<file path="config.mk">
export PLATFORM = ihp-sg13g2
export DESIGN_NAME = hx8347a_rx
export DESIGN_NICKNAME = d
export VERILOG_FILES = /design/src/rtl/hx8347a_rx.sv
export SDC_FILE = /design/constraint.sdc
export NUM_CORES = 1
export LEC_CHECK = 0
export ABC_AREA = 1
export BUFFER_PORTS_ARGS = -buffer_cell sg13g2_buf_2
export CORE_MARGIN = 20
export CORE_UTILIZATION = 50
export DETAILED_ROUTE_END_ITERATION = 8
export PLACE_DENSITY = 0.74
export SYNTH_ARGS = -nofsm -noshare
export SYNTH_HDL_FRONTEND = slang
export SYNTH_SLANG_ARGS = --single-unit
</file>
<file path="constraint.sdc">
create_clock -name clk -period 4 [get_ports clk]
set_input_delay 0.4 -clock clk [delete_from_list [all_inputs] [get_ports clk]]
set_output_delay 0.4 -clock clk [all_outputs]
set_load 0.01 [all_outputs]
</file>
<file path="src/rtl/hx8347a_rx.sv">
// hx8347a_rx: receives HX8347A-style 8080 bus writes (index/register/GRAM)
// and streams windowed RGB565 pixels into an Avalon-MM frame buffer.
module hx8347a_rx #(
    parameter int MEM_WIDTH  = 21,
    parameter int FB_BASE    = 0,
    parameter int FIFO_DEPTH = 4
) (
    input  logic                 clk,
    input  logic                 reset_n,
    input  logic                 lcd_reset_n,
    input  logic                 lcd_cs,
    input  logic                 lcd_rs,
    input  logic [15:0]          lcd_data,
    input  logic                 lcd_write_n,
    input  logic                 lcd_read_n,
    output logic [MEM_WIDTH-1:0] fbuf_address,
    output logic                 fbuf_write,
    output logic [15:0]          fbuf_writedata,
    input  logic                 fbuf_waitrequest,
    output logic                 frame_done,
    output logic                 overflow
);

    localparam int PTR_W = (FIFO_DEPTH > 1) ? $clog2(FIFO_DEPTH) : 1;
    localparam int CNT_W = PTR_W + 1;
    localparam int ENT_W = MEM_WIDTH + 16;

    localparam logic [7:0]  IDX_GRAM  = 8'h22;
    localparam logic [8:0]  EC_RST    = 9'd319;
    localparam logic [8:0]  EP_RST    = 9'd239;
    localparam logic [19:0] SYNC_IDLE = {1'b1, 1'b1, 1'b0, 1'b1, 16'h0000};

    typedef enum logic {B_IDLE, B_LOW} bus_state_t;
    typedef enum logic {M_IDLE, M_WRITE} m_state_t;

    logic unused_ok;
    assign unused_ok = &{1'b1, lcd_read_n};

    // Two-flop synchronizer: {lcd_reset_n, cs, rs, write_n, data}
    logic [19:0] sync1_q, sync2_q;
    logic        lcd_rst, cs_n_s, rs_s, wr_n_s;
    logic [15:0] data_s;

    always_ff @(posedge clk or negedge reset_n) begin
        if (!reset_n) begin
            sync1_q <= SYNC_IDLE;
            sync2_q <= SYNC_IDLE;
        end else begin
            sync1_q <= {lcd_reset_n, lcd_cs, lcd_rs, lcd_write_n, lcd_data};
            sync2_q <= sync1_q;
        end
    end

    assign lcd_rst = ~sync2_q[19];
    assign cs_n_s  = sync2_q[18];
    assign rs_s    = sync2_q[17];
    assign wr_n_s  = sync2_q[16];
    assign data_s  = sync2_q[15:0];

    bus_state_t bus_state_q, bus_state_d;
    logic       rs_lat_q, rs_lat_d;
    logic [15:0] data_lat_q, data_lat_d;
    logic       commit;

    always_comb begin
        bus_state_d = bus_state_q;
        rs_lat_d    = rs_lat_q;
        data_lat_d  = data_lat_q;
        commit      = 1'b0;
        case (bus_state_q)
            B_IDLE: begin
                if (!wr_n_s && !cs_n_s) begin
                    bus_state_d = B_LOW;
                    rs_lat_d    = rs_s;
                    data_lat_d  = data_s;
                end
            end
            B_LOW: begin
                if (cs_n_s) begin
                    bus_state_d = B_IDLE;
                end else if (wr_n_s) begin
                    bus_state_d = B_IDLE;
                    commit      = 1'b1;
                end else begin
                    rs_lat_d   = rs_s;
                    data_lat_d = data_s;
                end
            end
            default: bus_state_d = B_IDLE;
        endcase
        if (lcd_rst) begin
            bus_state_d = B_IDLE;
            commit      = 1'b0;
        end
    end

    logic [7:0] index_q, index_d;
    logic [8:0] sc_q, sc_d, ec_q, ec_d, sp_q, sp_d, ep_q, ep_d;
    logic [8:0] x_q, x_d, y_q, y_d;
    logic       frame_done_q, frame_done_d;
    logic       overflow_q, overflow_d;
    logic       push, pop, full, in_range;
    logic [MEM_WIDTH-1:0] pix_addr;

    // Y*320 as (Y<<8)+(Y<<6), wrapping at the memory address width.
    assign pix_addr = MEM_WIDTH'(FB_BASE) + MEM_WIDTH'({y_q, 8'd0})
                    + MEM_WIDTH'({y_q, 6'd0}) + MEM_WIDTH'(x_q);
    assign in_range = (x_q < 9'd320) && (y_q < 9'd240);

    always_comb begin
        index_d      = index_q;
        sc_d         = sc_q;
        ec_d         = ec_q;
        sp_d         = sp_q;
        ep_d         = ep_q;
        x_d          = x_q;
        y_d          = y_q;
        overflow_d   = overflow_q;
        frame_done_d = 1'b0;
        push         = 1'b0;
        if (commit && !rs_lat_q) begin
            index_d = data_lat_q[7:0];
            if (data_lat_q[7:0] == IDX_GRAM) begin
                x_d = sc_q;
                y_d = sp_q;
            end
        end else if (commit) begin
            case (index_q)
                8'h02: sc_d[8]   = data_lat_q[0];
                8'h03: sc_d[7:0] = data_lat_q[7:0];
                8'h04: ec_d[8]   = data_lat_q[0];
                8'h05: ec_d[7:0] = data_lat_q[7:0];
                8'h06: sp_d[8]   = data_lat_q[0];
                8'h07: sp_d[7:0] = data_lat_q[7:0];
                8'h08: ep_d[8]   = data_lat_q[0];
                8'h09: ep_d[7:0] = data_lat_q[7:0];
                IDX_GRAM: begin
                    // Off-screen and dropped pixels still move the cursor.
                    if (in_range) begin
                        if (full) overflow_d = 1'b1;
                        else      push       = 1'b1;
                    end
                    if (x_q != ec_q) begin
                        x_d = x_q + 9'd1;
                    end else begin
                        x_d = sc_q;
                        if (y_q != ep_q) begin
                            y_d = y_q + 9'd1;
                        end else begin
                            y_d          = sp_q;
                            frame_done_d = 1'b1;
                        end
                    end
                end
                default: ;
            endcase
        end
        if (lcd_rst) begin
            index_d      = 8'h00;
            sc_d         = 9'd0;
            ec_d         = EC_RST;
            sp_d         = 9'd0;
            ep_d         = EP_RST;
            x_d          = 9'd0;
            y_d          = 9'd0;
            overflow_d   = 1'b0;
            frame_done_d = 1'b0;
            push         = 1'b0;
        end
    end

    // Write queue and Avalon master
    logic [ENT_W-1:0]     fifo_q [FIFO_DEPTH];
    logic [PTR_W-1:0]     wr_ptr_q, wr_ptr_d, rd_ptr_q, rd_ptr_d, rd_next;
    logic [CNT_W-1:0]     count_q, count_d;
    m_state_t             m_state_q, m_state_d;
    logic [MEM_WIDTH-1:0] addr_q, addr_d;
    logic [15:0]          wdata_q, wdata_d;

    assign full    = (count_q == CNT_W'(FIFO_DEPTH));
    assign rd_next = rd_ptr_q + PTR_W'(1);

    always_comb begin
        m_state_d = m_state_q;
        addr_d    = addr_q;
        wdata_d   = wdata_q;
        pop       = 1'b0;
        case (m_state_q)
            M_IDLE: begin
                if (count_q != '0 && !lcd_rst) begin
                    m_state_d         = M_WRITE;
                    {addr_d, wdata_d} = fifo_q[rd_ptr_q];
                end
            end
            M_WRITE: begin
                if (!fbuf_waitrequest) begin
                    pop = 1'b1;
                    if (count_q > CNT_W'(1) && !lcd_rst) begin
                        {addr_d, wdata_d} = fifo_q[rd_next];
                    end else begin
                        m_state_d = M_IDLE;
                    end
                end
            end
            default: m_state_d = M_IDLE;
        endcase

        wr_ptr_d = wr_ptr_q + PTR_W'(push);
        rd_ptr_d = rd_ptr_q + PTR_W'(pop);
        count_d  = count_q + CNT_W'(push) - CNT_W'(pop);

        // Panel reset flushes everything except a write already on the bus.
        if (lcd_rst) begin
            if (m_state_q == M_WRITE && !pop) begin
                wr_ptr_d = rd_next;
                count_d  = CNT_W'(1);
            end else begin
                wr_ptr_d = rd_ptr_d;
                count_d  = '0;
            end
            if (m_state_d == M_IDLE) begin
                addr_d  = '0;
                wdata_d = '0;
            end
        end
    end

    always_ff @(posedge clk) begin
        if (push) fifo_q[wr_ptr_q] <= {pix_addr, data_lat_q};
    end

    always_ff @(posedge clk or negedge reset_n) begin
        if (!reset_n) begin
            bus_state_q  <= B_IDLE;
            rs_lat_q     <= 1'b0;
            data_lat_q   <= 16'h0000;
            index_q      <= 8'h00;
            sc_q         <= 9'd0;
            ec_q         <= EC_RST;
            sp_q         <= 9'd0;
            ep_q         <= EP_RST;
            x_q          <= 9'd0;
            y_q          <= 9'd0;
            frame_done_q <= 1'b0;
            overflow_q   <= 1'b0;
            wr_ptr_q     <= '0;
            rd_ptr_q     <= '0;
            count_q      <= '0;
            m_state_q    <= M_IDLE;
            addr_q       <= '0;
            wdata_q      <= 16'h0000;
        end else begin
            bus_state_q  <= bus_state_d;
            rs_lat_q     <= rs_lat_d;
            data_lat_q   <= data_lat_d;
            index_q      <= index_d;
            sc_q         <= sc_d;
            ec_q         <= ec_d;
            sp_q         <= sp_d;
            ep_q         <= ep_d;
            x_q          <= x_d;
            y_q          <= y_d;
            frame_done_q <= frame_done_d;
            overflow_q   <= overflow_d;
            wr_ptr_q     <= wr_ptr_d;
            rd_ptr_q     <= rd_ptr_d;
            count_q      <= count_d;
            m_state_q    <= m_state_d;
            addr_q       <= addr_d;
            wdata_q      <= wdata_d;
        end
    end

    assign fbuf_write     = (m_state_q == M_WRITE);
    assign fbuf_address   = addr_q;
    assign fbuf_writedata = wdata_q;
    assign frame_done     = frame_done_q;
    assign overflow       = overflow_q;

endmodule

</file>
==> impl_results.rst, run 1 <==
.. list-table::
   :header-rows: 1

   * - Metric
     - Value
   * - Tap cell instance count
     - 0
   * - HPWL after DPL
     - 39000 µm
   * - Final nets
     - 1996
   * - Vias in the first global route
     - 12300
   * - Critical path's top delay family
     - buffers and inverters
   * - Final clock skew
     - 0.0117 ns
   * - Library cell occupying the most area in the post-synthesis netlist
     - sg13g2_dfrbpq_1
   * - Total via count after detailed routing
     - 12400
   * - Worst Max-Slew Pin Slew
     - 0.434 ns
   * - Metal4 wirelength from detailed routing
     - 1890 µm
   * - Synth top area share
     - 0.550
   * - Dominant cell by count in the synthesized netlist
     - sg13g2_nand2_1
   * - Gr usage total
     - 0.0894
   * - Sequential fraction of the synthesis area
     - 0.550
   * - CTS clock-pin slew for the worst setup and hold paths
     - 0.03 ns
   * - Max_slew headroom
     - 0.827
   * - Clock latency of the later-clocked register in the worst-skew pair
     - 0.31 ns
   * - Mux cell area share after synthesis
     - 0.00336
   * - Worst-path fanout max
     - 8
   * - Width of the die
     - 272 µm
   * - Most common library cells after synthesis
     - 371 x sg13g2_nand2_1, 303 x sg13g2_dfrbpq_1, 204 x sg13g2_o21ai_1
   * - TNS Setup
     - 0 ns
   * - Worst path depth
     - 14
   * - Max Cap Violations
     - 0
   * - Power per cell area
     - 272 nW/µm²
   * - Global placer's final weighted congestion
     - 0.489
   * - Data required time of the worst path
     - 4.17 ns
   * - Length of routed Metal3 wiring
     - 22700 µm
   * - Root cell of the clock tree
     - sg13g2_buf_8
   * - Result of the run
     - finished, final reports clean
   * - Hold-fix buffers at CTS
     - 0
   * - Max Buffers Root-to-Sink
     - 3
   * - Routed WL
     - 50900 µm
   * - Post-CTS Setup Repair Bufs
     - 0
   * - Worst R2R Path Depth
     - 14
   * - Resized Gates After CTS
     - 0
   * - Total global routing overflow
     - 0
   * - Total iterations of the first detailed-routing run
     - 4
   * - # setup viols final
     - 0
   * - Hold Crit Depth
     - 0
   * - Area growth from synthesis to layout
     - 13.3%
   * - Clock tree from TritonCTS
     - built
   * - Starting density of the core
     - 0.513
   * - # diodes
     - 0
   * - Worst-path cell chain
     - inv_2, nor4_2, nand4_1, nor2_1, inv_1, nor2_2, inv_1, nor2_2, nand2_1, buf_1, buf_1, buf_1, buf_1, o21ai_1
   * - Std-Cell Core Area
     - 52600 µm²
   * - CTS Sinks
     - 303
   * - FF+latch count, synth
     - 303
   * - Main combinational cell family by area after synthesis
     - simple AND/OR/NAND/NOR gates
   * - Delay of the slowest cell on the worst path
     - 0.25 ns
   * - Data arrival time of the critical path
     - 2.53 ns
   * - Number of pins exceeding their max-slew limit in the final report
     - 0
   * - Antenna violations before repair
     - 0
   * - Period utilisation layout
     - 0.590
   * - Maximum ir drop on the vdd rail
     - 0.00708 V
   * - Yosys warnings
     - 1
   * - Remaining DRCs
     - 0
   * - Number of max-fanout violations in the final report
     - 0
   * - Number of placed cells counting well taps
     - 1923
   * - Share of the synthesized area in compound gates (AO/OA/AOI/OAI)
     - 0.148
   * - Netlist cell types
     - 34
   * - Worst setup slack before clock tree synthesis
     - 1.70 ns
   * - Post-layout min period
     - 2.36 ns
   * - Gate Count Post-Synth
     - 1686
   * - Slowest cell on the critical path
     - sg13g2_dfrbpq_1
   * - Unrepaired setup endpoints after global routing
     - no
   * - Launching element type of the critical path
     - flop
   * - Crit. End Element
     - flop
   * - Number of buffers and inverters on the critical path
     - 7
   * - Final WS setup
     - 1.64 ns
   * - Final number of hold-violating endpoints
     - 0
   * - Worst min-delay path category
     - reg -> reg
   * - Dominant synthesized flop cell
     - sg13g2_dfrbpq_1
   * - Via-to-Cell Ratio
     - 6.28
   * - Kind of critical path
     - reg -> reg
   * - IO Count
     - 64
   * - XOR/XNOR Fraction of Synth Area
     - 0.0215
   * - Die area
     - 74100 µm²
   * - Final std cells w/o fill
     - 1973
   * - Maximum level of the CTS H-tree
     - 3
   * - Fraction of final layout cells sized beyond drive strength 1
     - 0.0674
   * - Static leakage power
     - 1540 nW
   * - Share of synthesized cell area in and, or, nand and nor gates
     - 0.212
   * - Remaining antenna violation count
     - 0
   * - Height of the chip
     - 272 µm
   * - Maximum number of pins on one net before global-route repair
     - 9
   * - Sum of routed wire segments on Metal2
     - 26300 µm
   * - Total number of placement rows
     - 60
   * - Inserted Clock Buffers
     - 47
   * - Synth area leaders
     - sg13g2_dfrbpq_1 55%, sg13g2_nand2_1 10%, sg13g2_o21ai_1 6.9%
   * - Routed length per placed instance
     - 25.8 µm
   * - Post-synth design cell area
     - 27000 µm²
   * - Most numerous cell on the critical path
     - sg13g2_buf_1
   * - Average instance area after synthesis
     - 16.0 µm²
   * - Global-route wire length before repair
     - 80300 µm
   * - PortBufs
     - 62
   * - 1st-iter DRT viols
     - 618
   * - Max Fclk
     - 424 MHz
==> per-layer routing <==
metal	GRT usage	part of all wire	vias up
Metal4	0.00169	0.037	0
Metal5	0	0	-
Metal1	-	-	6406
Metal2	0.220	0.52	5650
Metal3	0.143	0.45	342
==> flip-flops by register name (all words and copies together), names as in the netlist, 16 cells and up <==
register / flops
fbuf_writedata: 16
fifo_q: 136
sync1_q: 20
data_lat_q: 16
fbuf_address: 21
sync2_q: 20
==> area by class of cell <==
class	instances	area [µm²]
clock buffers	49	2030
clock inverters	1	5.44
fillers	2753	22000
inverters	107	624
multi-input cells	1157	10400
flip-flops and latches	303	14800
tie cells	136	987
repair buffers	220	1710
==> worst paths after layout <==
| check | from | to | slack [ns] |
|---|---|---|---|
| worst max-delay path | index_q[1] | fifo_q[0][15] | 1.64 |
| worst min-delay path | sync1_q[6] | sync2_q[6] | 0.18 |
| worst max register to register | index_q[1] | fifo_q[0][15] | 1.64 |
| worst min register to register | sync1_q[6] | sync2_q[6] | 0.18 |
| max in group asynchronous | reset_n | fbuf_writedata[0] | 2.66 |
| min in group asynchronous | reset_n | x_q[8] | 0.36 |
==> stage by stage <==
| stage | utilization | total power [W] | area (µm²) | hold WS [ns] |
|---|---|---|---|---|
| after global routing | 0.581 | 0.00858 | 30600 | 0.132 |
| after floorplan | - | 0.00535 | 28000 | 0.184 |
| after CTS | 0.581 | 0.00831 | 30600 | 0.146 |
| final | 0.581 | 0.00830 | 30600 | 0.185 |
| after detailed placement | 0.543 | 0.00583 | 28500 | 0.184 |
| after global placement | 0.543 | 0.00579 | 28500 | 0.185 |
==> cell usage in the layout (no fill, tap or decap), types with 36 or more instances in the layout <==
master / instances
sg13g2_a21oi_1: 83
sg13g2_a22oi_1: 85
sg13g2_buf_1: 158
sg13g2_buf_16: 40
sg13g2_buf_2: 62
sg13g2_dfrbpq_1: 303
sg13g2_inv_1: 101
sg13g2_nand2_1: 371
sg13g2_nand2b_1: 36
sg13g2_nand3_1: 58
sg13g2_nor2_1: 101
sg13g2_nor3_1: 47
sg13g2_o21ai_1: 204
sg13g2_tiehi: 136
==> cell families after synthesis <==
logic type / count (synthesis)
other: 1
buffers and inverters: 225
DFF: 303
and+or+nand+nor: 706
muxes: 5
xor gates and xnor gates: 40
AOI/OAI and AO/OA: 406
==> report_power, final <==
part	total (W)	internal [W]	switching [W]
Sequential	0.00457	0.00444	0.000126
Combinational	0.00125	0.000415	0.000833
Clock	0.00248	0.00161	0.000870
Total	0.00830	0.00647	0.00183
(Power assumes the default switching activity.)
==> run 2, diff against run 1 <==
--- a/config.mk
+++ b/config.mk
@@ -10,7 +10,7 @@
 export CORE_MARGIN = 20
 export CORE_UTILIZATION = 50
 export DETAILED_ROUTE_END_ITERATION = 8
-export PLACE_DENSITY = 0.74
+export PLACE_DENSITY = 0.77
 export SYNTH_ARGS = -nofsm -noshare
 export SYNTH_HDL_FRONTEND = slang
 export SYNTH_SLANG_ARGS = --single-unit
==> constraint.sdc (replaced) <==
create_clock -name clk -period 2.1 [get_ports clk]
set_input_delay 0.21 -clock clk [delete_from_list [all_inputs] [get_ports clk]]
set_output_delay 0.21 -clock clk [all_outputs]
set_load 0.01 [all_outputs]
==> impl_results.rst, run 2 (same netlist as run 1, synthesis figures left out) <==
.. list-table::
   :header-rows: 1

   * - Metric
     - Value
   * - Gr usage total
     - 0.0900 (+0.000556)
   * - Final number of hold-violating endpoints
     - 0 (unchanged)
   * - Remaining antenna violation count
     - 0 (unchanged)
   * - CTS Sinks
     - 303 (unchanged)
   * - Root cell of the clock tree
     - sg13g2_buf_8
   * - Std-Cell Core Area
     - 52600 µm² (unchanged)
   * - Final nets
     - 2039 (+2.2%)
   * - Launching element type of the critical path
     - flop
   * - # setup viols final
     - 0 (unchanged)
   * - Vias in the first global route
     - 12400 (+0.75%)
   * - Area growth from synthesis to layout
     - 15.7%
   * - CTS clock-pin slew for the worst setup and hold paths
     - 0.03 ns (about the same)
   * - Tap cell instance count
     - 0 (unchanged)
   * - TNS Setup
     - 0 ns (unchanged)
   * - Height of the chip
     - 272 µm (unchanged)
   * - Max Cap Violations
     - 0 (unchanged)
   * - Total number of placement rows
     - 60 (unchanged)
   * - Period utilisation layout
     - 0.907 (+0.317)
   * - Worst Max-Slew Pin Slew
     - 0.479 ns (+0.0444 ns)
   * - Worst-case register-to-register setup slack
     - 0.20 ns (-1.44 ns)
   * - Fraction of final layout cells sized beyond drive strength 1
     - 0.0799 (+0.0125)
   * - Commonest cells after routing, fill and taps aside
     - 371 x sg13g2_nand2_1, 303 x sg13g2_dfrbpq_1, 204 x sg13g2_o21ai_1
   * - Total iterations of the first detailed-routing run
     - 4 (unchanged)
   * - Result of the run
     - finished, final reports clean
   * - Crit. End Element
     - flop
   * - Number of pins exceeding their max-slew limit in the final report
     - 0 (unchanged)
   * - Routed WL
     - 51200 µm (+0.63%)
   * - IO Count
     - 64 (unchanged)
   * - # diodes
     - 0 (unchanged)
   * - Inserted Clock Buffers
     - 47 (unchanged)
   * - Clock latency of the later-clocked register in the worst-skew pair
     - 0.31 ns (about the same)
   * - Kind of critical path
     - reg -> reg
   * - 1st-iter DRT viols
     - 590 (-4.5%)
   * - Clock tree from TritonCTS
     - built
   * - Global-route wire length before repair
     - 80700 µm (+0.53%)
   * - Static leakage power
     - 1520 nW (-1.5%)
   * - Resized Gates After CTS
     - 0 (unchanged)
   * - Total via count after detailed routing
     - 12700 (+2.1%)
   * - Remaining DRCs
     - 0 (unchanged)
   * - Maximum level of the CTS H-tree
     - 3 (unchanged)
   * - Sequential Area
     - 14800 µm² (unchanged)
   * - Worst Hold Slack
     - 0.158 ns (-0.0271 ns)
   * - Flip-flop count of the largest register, all copies and words added
     - 136 (unchanged)
   * - Most frequent standard cell in the layout excluding fill and tap cells
     - sg13g2_nand2_1
   * - Filler Cells Inserted
     - 2686 (-2.4%)
   * - Data arrival time of the critical path
     - 2.07 ns (-0.46 ns)
   * - Max Fclk
     - 525 MHz (+24%)
   * - Maximum ir drop on the vdd rail
     - 0.0124 V (+75%)
   * - Via-to-Cell Ratio
     - 6.28 (about the same)
   * - Width of the die
     - 272 µm (unchanged)
   * - Routed length per placed instance
     - 25.4 µm (-1.5%)
   * - Total global routing overflow
     - 0 (unchanged)
   * - HPWL after DPL
     - 39200 µm (+0.63%)
   * - Antenna violations before repair
     - 0 (unchanged)
   * - PortBufs
     - 62 (unchanged)
   * - Maximum number of pins on one net before global-route repair
     - 9 (unchanged)
   * - Final clock skew
     - 0.00805 ns (-0.00363 ns)
   * - Number of max-fanout violations in the final report
     - 0 (unchanged)
   * - Area of the multi-input gates
     - 10400 µm² (unchanged)
   * - Data required time of the worst path
     - 2.27 ns (-1.90 ns)
   * - Worst-path fanout max
     - 8 (unchanged)
   * - Max_slew headroom
     - 0.809 (-0.0177)
   * - Worst min-delay path category
     - in -> reg
   * - Unrepaired setup endpoints after global routing
     - no
   * - Max Buffers Root-to-Sink
     - 3 (unchanged)
   * - Register with the most flip-flops
     - fifo_q
   * - Area of all placed cells without fillers
     - 31200 µm² (+2.1%)
   * - Share of the core filled with cells
     - 0.593 (+0.0120)
   * - Global placer's final weighted congestion
     - 0.485 (-0.96%)
   * - Power per cell area
     - 508 nW/µm² (+87%)
   * - Starting density of the core
     - 0.513 (unchanged)
   * - Instance area after placement
     - 28800 µm² (+1.1%)
   * - Die area
     - 74100 µm² (unchanged)
   * - Post-layout min period
     - 1.90 ns (-0.456 ns)
run 2: layout make-up:
| cell class | instances | share of cell area |
|---|---|---|
| clock buffer | 49 | 0.0650 |
| clock inverter | 1 | 0.000174 |
| inverter | 107 | 0.0200 |
| multi-input combinational | 1157 | 0.332 |
| sequential | 303 | 0.476 |
| tie | 136 | 0.0316 |
| timing repair buffer | 263 | 0.0751 |
run 2: per-stage QoR:
stage	power [W]	cells	setup slack (ns)
final	0.0159	2016	0.195
after floorplan	0.0102	1821	0.703
after global routing	0.0164	2016	0.00384
after detailed placement	0.0112	1946	0.245
after CTS	0.0159	2016	0.234
after global placement	0.0111	1946	0.307
run 2: worst max-delay path, cell delays in order (launching register included):
cell and delay [ns]:
sg13g2_dfrbpq_1 0.24, sg13g2_inv_2 0.07, sg13g2_nor4_2 0.12, sg13g2_nand4_1 0.22, sg13g2_nor2_1 0.10, sg13g2_inv_1 0.07, sg13g2_nor2_2 0.10, sg13g2_inv_1 0.09
sg13g2_nor2_2 0.08, sg13g2_nand2_1 0.23, sg13g2_buf_4 0.17, sg13g2_buf_1 0.15, sg13g2_o21ai_1 0.12
run 2: final timing paths:
path | startpoint | endpoint | depth (start not counted)
max | index_q[1] | fifo_q[0][19] | 12
min | fbuf_waitrequest | rd_ptr_q[1] | 3
max reg2reg | index_q[1] | fifo_q[0][19] | 12
min reg2reg | sync1_q[16] | sync2_q[16] | 0
max in group asynchronous | reset_n | sync1_q[4] | 5
min in group asynchronous | reset_n | fbuf_writedata[6] | 1
run 2: layer usage:
layer / GRT usage / wire length [µm] / vias to the layer above
Metal1: - / - / 6508
Metal5: 0 / 62 / -
Metal4: 0.00128 / 2200 / 4
Metal2: 0.222 / 26400 / 5730
Metal3: 0.145 / 22500 / 414
run 2: repair_timing:
item | 4_1_cts | 5_1_grt
setup buffers | 0 | 0
endpoints found under the hold margin | 20 | 0
hold buffers | 20 | 0
run 2: power breakdown:
| part | total [W] | switching (W) | internal [W] |
|---|---|---|---|
| registers | 0.00871 | 0.000250 | 0.00846 |
| logic | 0.00244 | 0.00160 | 0.000845 |
| clock network | 0.00470 | 0.00163 | 0.00307 |
| total | 0.0159 | 0.00348 | 0.0124 |
==> run 3, diff against run 2 <==
--- a/config.mk
+++ b/config.mk
@@ -7,10 +7,12 @@
 export LEC_CHECK = 0
 export ABC_AREA = 1
 export BUFFER_PORTS_ARGS = -buffer_cell sg13g2_buf_2
+export CELL_PAD_IN_SITES_DETAIL_PLACEMENT = 0
+export CELL_PAD_IN_SITES_GLOBAL_PLACEMENT = 1
 export CORE_MARGIN = 20
-export CORE_UTILIZATION = 50
+export CORE_UTILIZATION = 44
 export DETAILED_ROUTE_END_ITERATION = 8
-export PLACE_DENSITY = 0.77
+export PLACE_DENSITY = 0.82
 export SYNTH_ARGS = -nofsm -noshare
 export SYNTH_HDL_FRONTEND = slang
 export SYNTH_SLANG_ARGS = --single-unit
==> impl_results.rst, run 3 (same netlist as run 1, synthesis figures left out) <==
.. list-table::
   :header-rows: 1

   * - Metric
     - Value
   * - Clock network power share
     - 0.298 (+0.002)
   * - Result of the run
     - finished, final reports clean
   * - CTS clock-pin slew for the worst setup and hold paths
     - 0.03 ns (about the same)
   * - 1st-iter DRT viols
     - 715 (+21%)
   * - Width of the die
     - 288 µm (+5.6%)
   * - Height of the chip
     - 288 µm (+5.6%)
   * - FF-to-FF End
     - fifo_q[2][15]
   * - Post-layout min period
     - 1.90 ns (-0.00416 ns)
   * - Worst Max-Slew Pin Slew
     - 0.473 ns (-0.00529 ns)
   * - Routed WL
     - 51900 µm (+1.4%)
   * - Global placer's final weighted congestion
     - 0.477 (-1.5%)
   * - PortBufs
     - 62 (unchanged)
   * - Worst setup path startpoint
     - index_q[1]
   * - Worst setup endpoint
     - fifo_q[2][15]
   * - Slowest cell on the critical path
     - sg13g2_dfrbpq_1
   * - Internal power
     - 0.0124 W (+0.13%)
   * - Remaining DRCs
     - 0 (unchanged)
   * - Final number of hold-violating endpoints
     - 0 (unchanged)
   * - IO Count
     - 64 (unchanged)
   * - Clock tree from TritonCTS
     - built
   * - Delay of the slowest cell on the worst path
     - 0.23 ns (about the same)
   * - Max Cap Violations
     - 0 (unchanged)
   * - Area of all placed cells without fillers
     - 31100 µm² (-0.16%)
   * - Register with the most flip-flops
     - fifo_q
   * - Fraction of final layout cells sized beyond drive strength 1
     - 0.0712 (-0.00868)
   * - Antenna violations before repair
     - 0 (unchanged)
   * - # setup viols final
     - 0 (unchanged)
   * - Number of max-fanout violations in the final report
     - 0 (unchanged)
   * - PnR Total Power
     - 0.0159 W (+0.18%)
   * - Worst R2R Path Depth
     - 13 (+1)
   * - Instance area after placement
     - 28800 µm² (-0.20%)
   * - Switch Pwr
     - 0.00349 W (+0.38%)
   * - Tap cell instance count
     - 0 (unchanged)
   * - Std-Cell Core Area
     - 59800 µm² (+14%)
   * - Final nets
     - 2046 (+0.34%)
   * - CTS Sinks
     - 303 (unchanged)
   * - Data arrival time of the critical path
     - 2.06 ns (about the same)
   * - Maximum level of the CTS H-tree
     - 3 (unchanged)
   * - Commonest cells after routing, fill and taps aside
     - 371 x sg13g2_nand2_1, 303 x sg13g2_dfrbpq_1, 204 x sg13g2_o21ai_1
   * - Sequential Area
     - 14800 µm² (unchanged)
   * - Remaining antenna violation count
     - 0 (unchanged)
   * - Critical path's top delay family
     - buffers and inverters
   * - Worst path depth
     - 13 (+1)
   * - Maximum number of pins on one net before global-route repair
     - 9 (unchanged)
   * - Data required time of the worst path
     - 2.26 ns (about the same)
   * - Gr usage total
     - 0.0826 (-0.00739)
   * - Share of power burned in registers
     - 0.547 (-0.002)
   * - Crit. End Element
     - flop
   * - Root cell of the clock tree
     - sg13g2_buf_8
   * - Area growth from synthesis to layout
     - 15.5%
   * - Total iterations of the first detailed-routing run
     - 5 (+1)
   * - Kind of critical path
     - reg -> reg
   * - Final std cells w/o fill
     - 2023 (+0.35%)
   * - Total global routing overflow
     - 0 (unchanged)
   * - Worst-case register-to-register setup slack
     - 0.20 ns (about the same)
   * - TNS Setup
     - 0 ns (unchanged)
   * - Max Fclk
     - 526 MHz (+0.22%)
   * - Max_slew headroom
     - 0.811 (+0.00211)
   * - # diodes
     - 0 (unchanged)
   * - Period utilisation layout
     - 0.905 (-0.00198)
   * - Launching element type of the critical path
     - flop
   * - Max Buffers Root-to-Sink
     - 3 (unchanged)
   * - Inserted Clock Buffers
     - 47 (unchanged)
   * - Number of placed cells counting well taps
     - 1952 (+0.31%)
   * - Clock latency of the later-clocked register in the worst-skew pair
     - 0.31 ns (about the same)
   * - Number of buffers and inverters on the critical path
     - 6 (+1)
   * - Final clock skew
     - 0.0112 ns (+0.00315 ns)
   * - Number of pins exceeding their max-slew limit in the final report
     - 0 (unchanged)
   * - Maximum ir drop on the vdd rail
     - 0.00863 V (-30%)
   * - Worst-path fanout max
     - 8 (unchanged)
   * - Relative contribution of combinational cells to total power
     - 0.155 (about the same)
   * - Area of the multi-input gates
     - 10400 µm² (unchanged)
   * - Power per cell area
     - 510 nW/µm² (+0.34%)
   * - Total number of placement rows
     - 64 (+6.7%)
   * - Static leakage power
     - 1960 nW (+29%)
   * - Vias in the first global route
     - 12500 (+1.2%)
   * - Routed length per placed instance
     - 25.7 µm (+1.1%)
   * - Via-to-Cell Ratio
     - 6.06 (-3.5%)
   * - Global-route wire length before repair
     - 81500 µm (+0.97%)
   * - Net switching share of the total power
     - 0.220 (+0.000429)
   * - Unrepaired setup endpoints after global routing
     - no
   * - Starting density of the core
     - 0.451 (-0.0619)
   * - Die area
     - 82700 µm² (+12%)
   * - Total via count after detailed routing
     - 12300 (-3.1%)
   * - Worst-path cell chain
     - inv_2, nor4_2, nand4_1, buf_2, nor2_1, inv_1, nor2_2, inv_1, nor2_2, nand2_1, buf_1, buf_1, o21ai_1
   * - Reg-to-reg critical path startpoint
     - index_q[1]
   * - HPWL after DPL
     - 39900 µm (+1.7%)
   * - Worst min-delay path category
     - in -> reg
   * - Filler Cells Inserted
     - 3349 (+25%)
   * - Most frequent standard cell in the layout excluding fill and tap cells
     - sg13g2_nand2_1
   * - Flip-flop count of the largest register, all copies and words added
     - 136 (unchanged)
run 3: changes by cell type in the layout (fill, tap and decap cells not counted), sizes merged:
| cell | delta |
|---|---|
| buf | +7 |
run 3: power by group through the flow:
stage / clock network (W) / registers [W] / logic [W]
2_1_floorplan: 0 / 0.00873 / 0.00147
3_3_place_gp: 0 / 0.00875 / 0.00239
3_5_place_dp: 0 / 0.00876 / 0.00245
4_1_cts: 0.00478 / 0.00870 / 0.00248
5_1_grt: 0.00499 / 0.00874 / 0.00276
6_report: 0.00473 / 0.00869 / 0.00246
run 3: layout make-up:
type,count,share of cell area
Clock buffer,49,0.0651
Clock inverter,1,0.000175
Inverter,107,0.0200
Multi-Input combinational cell,1157,0.333
Sequential cell,303,0.477
Tie cell,136,0.0317
Timing Repair Buffer,270,0.0736
run 3: metrics by stage:
step | hold WS [ns] | util | setup WS (ns)
final | 0.183 | 0.521 | 0.199
after global routing | 0.163 | 0.521 | 0.0185
after CTS | 0.156 | 0.521 | 0.166
after detailed placement | 0.184 | 0.481 | 0.208
after global placement | 0.185 | 0.481 | 0.244
after floorplan | 0.184 | - | 0.703
run 3: metal layers:
layer / wire length, µm / GRT usage
Metal2: 27000 / 0.200
Metal5: 0 / 0
Metal4: 1880 / 0.00335
Metal3: 23100 / 0.134
run 3: what timing repair did:
| item | 4_1_cts | 5_1_grt |
|---|---|---|
| hold endpoints to repair | 20 | 0 |
| setup buffers | 0 | 1 |
| hold buffers | 20 | 0 |
| resized for setup | 0 | 0 |
| setup endpoints to repair | 0 | 12 |
run 3: worst min path at each step:
| stage | slack, ns | end | depth (start not counted) | start |
|---|---|---|---|---|
| after floorplan | 0.18 | sync2_q[0] | 0 | sync1_q[0] |
| after global placement | 0.18 | sync2_q[18] | 0 | sync1_q[18] |
| after detailed placement | 0.18 | sync2_q[17] | 0 | sync1_q[17] |
| after CTS | 0.16 | rd_ptr_q[1] | 3 | fbuf_waitrequest |
| after global routing | 0.16 | rd_ptr_q[1] | 3 | fbuf_waitrequest |
| final | 0.18 | rd_ptr_q[1] | 3 | fbuf_waitrequest |
run 3: tightest hold or removal path: cells and delay by family:
family | cells | cell delay, ns
xor+xnor | 1 | 0.07
buf+inv | 1 | 0.10
simple gates | 1 | 0.07
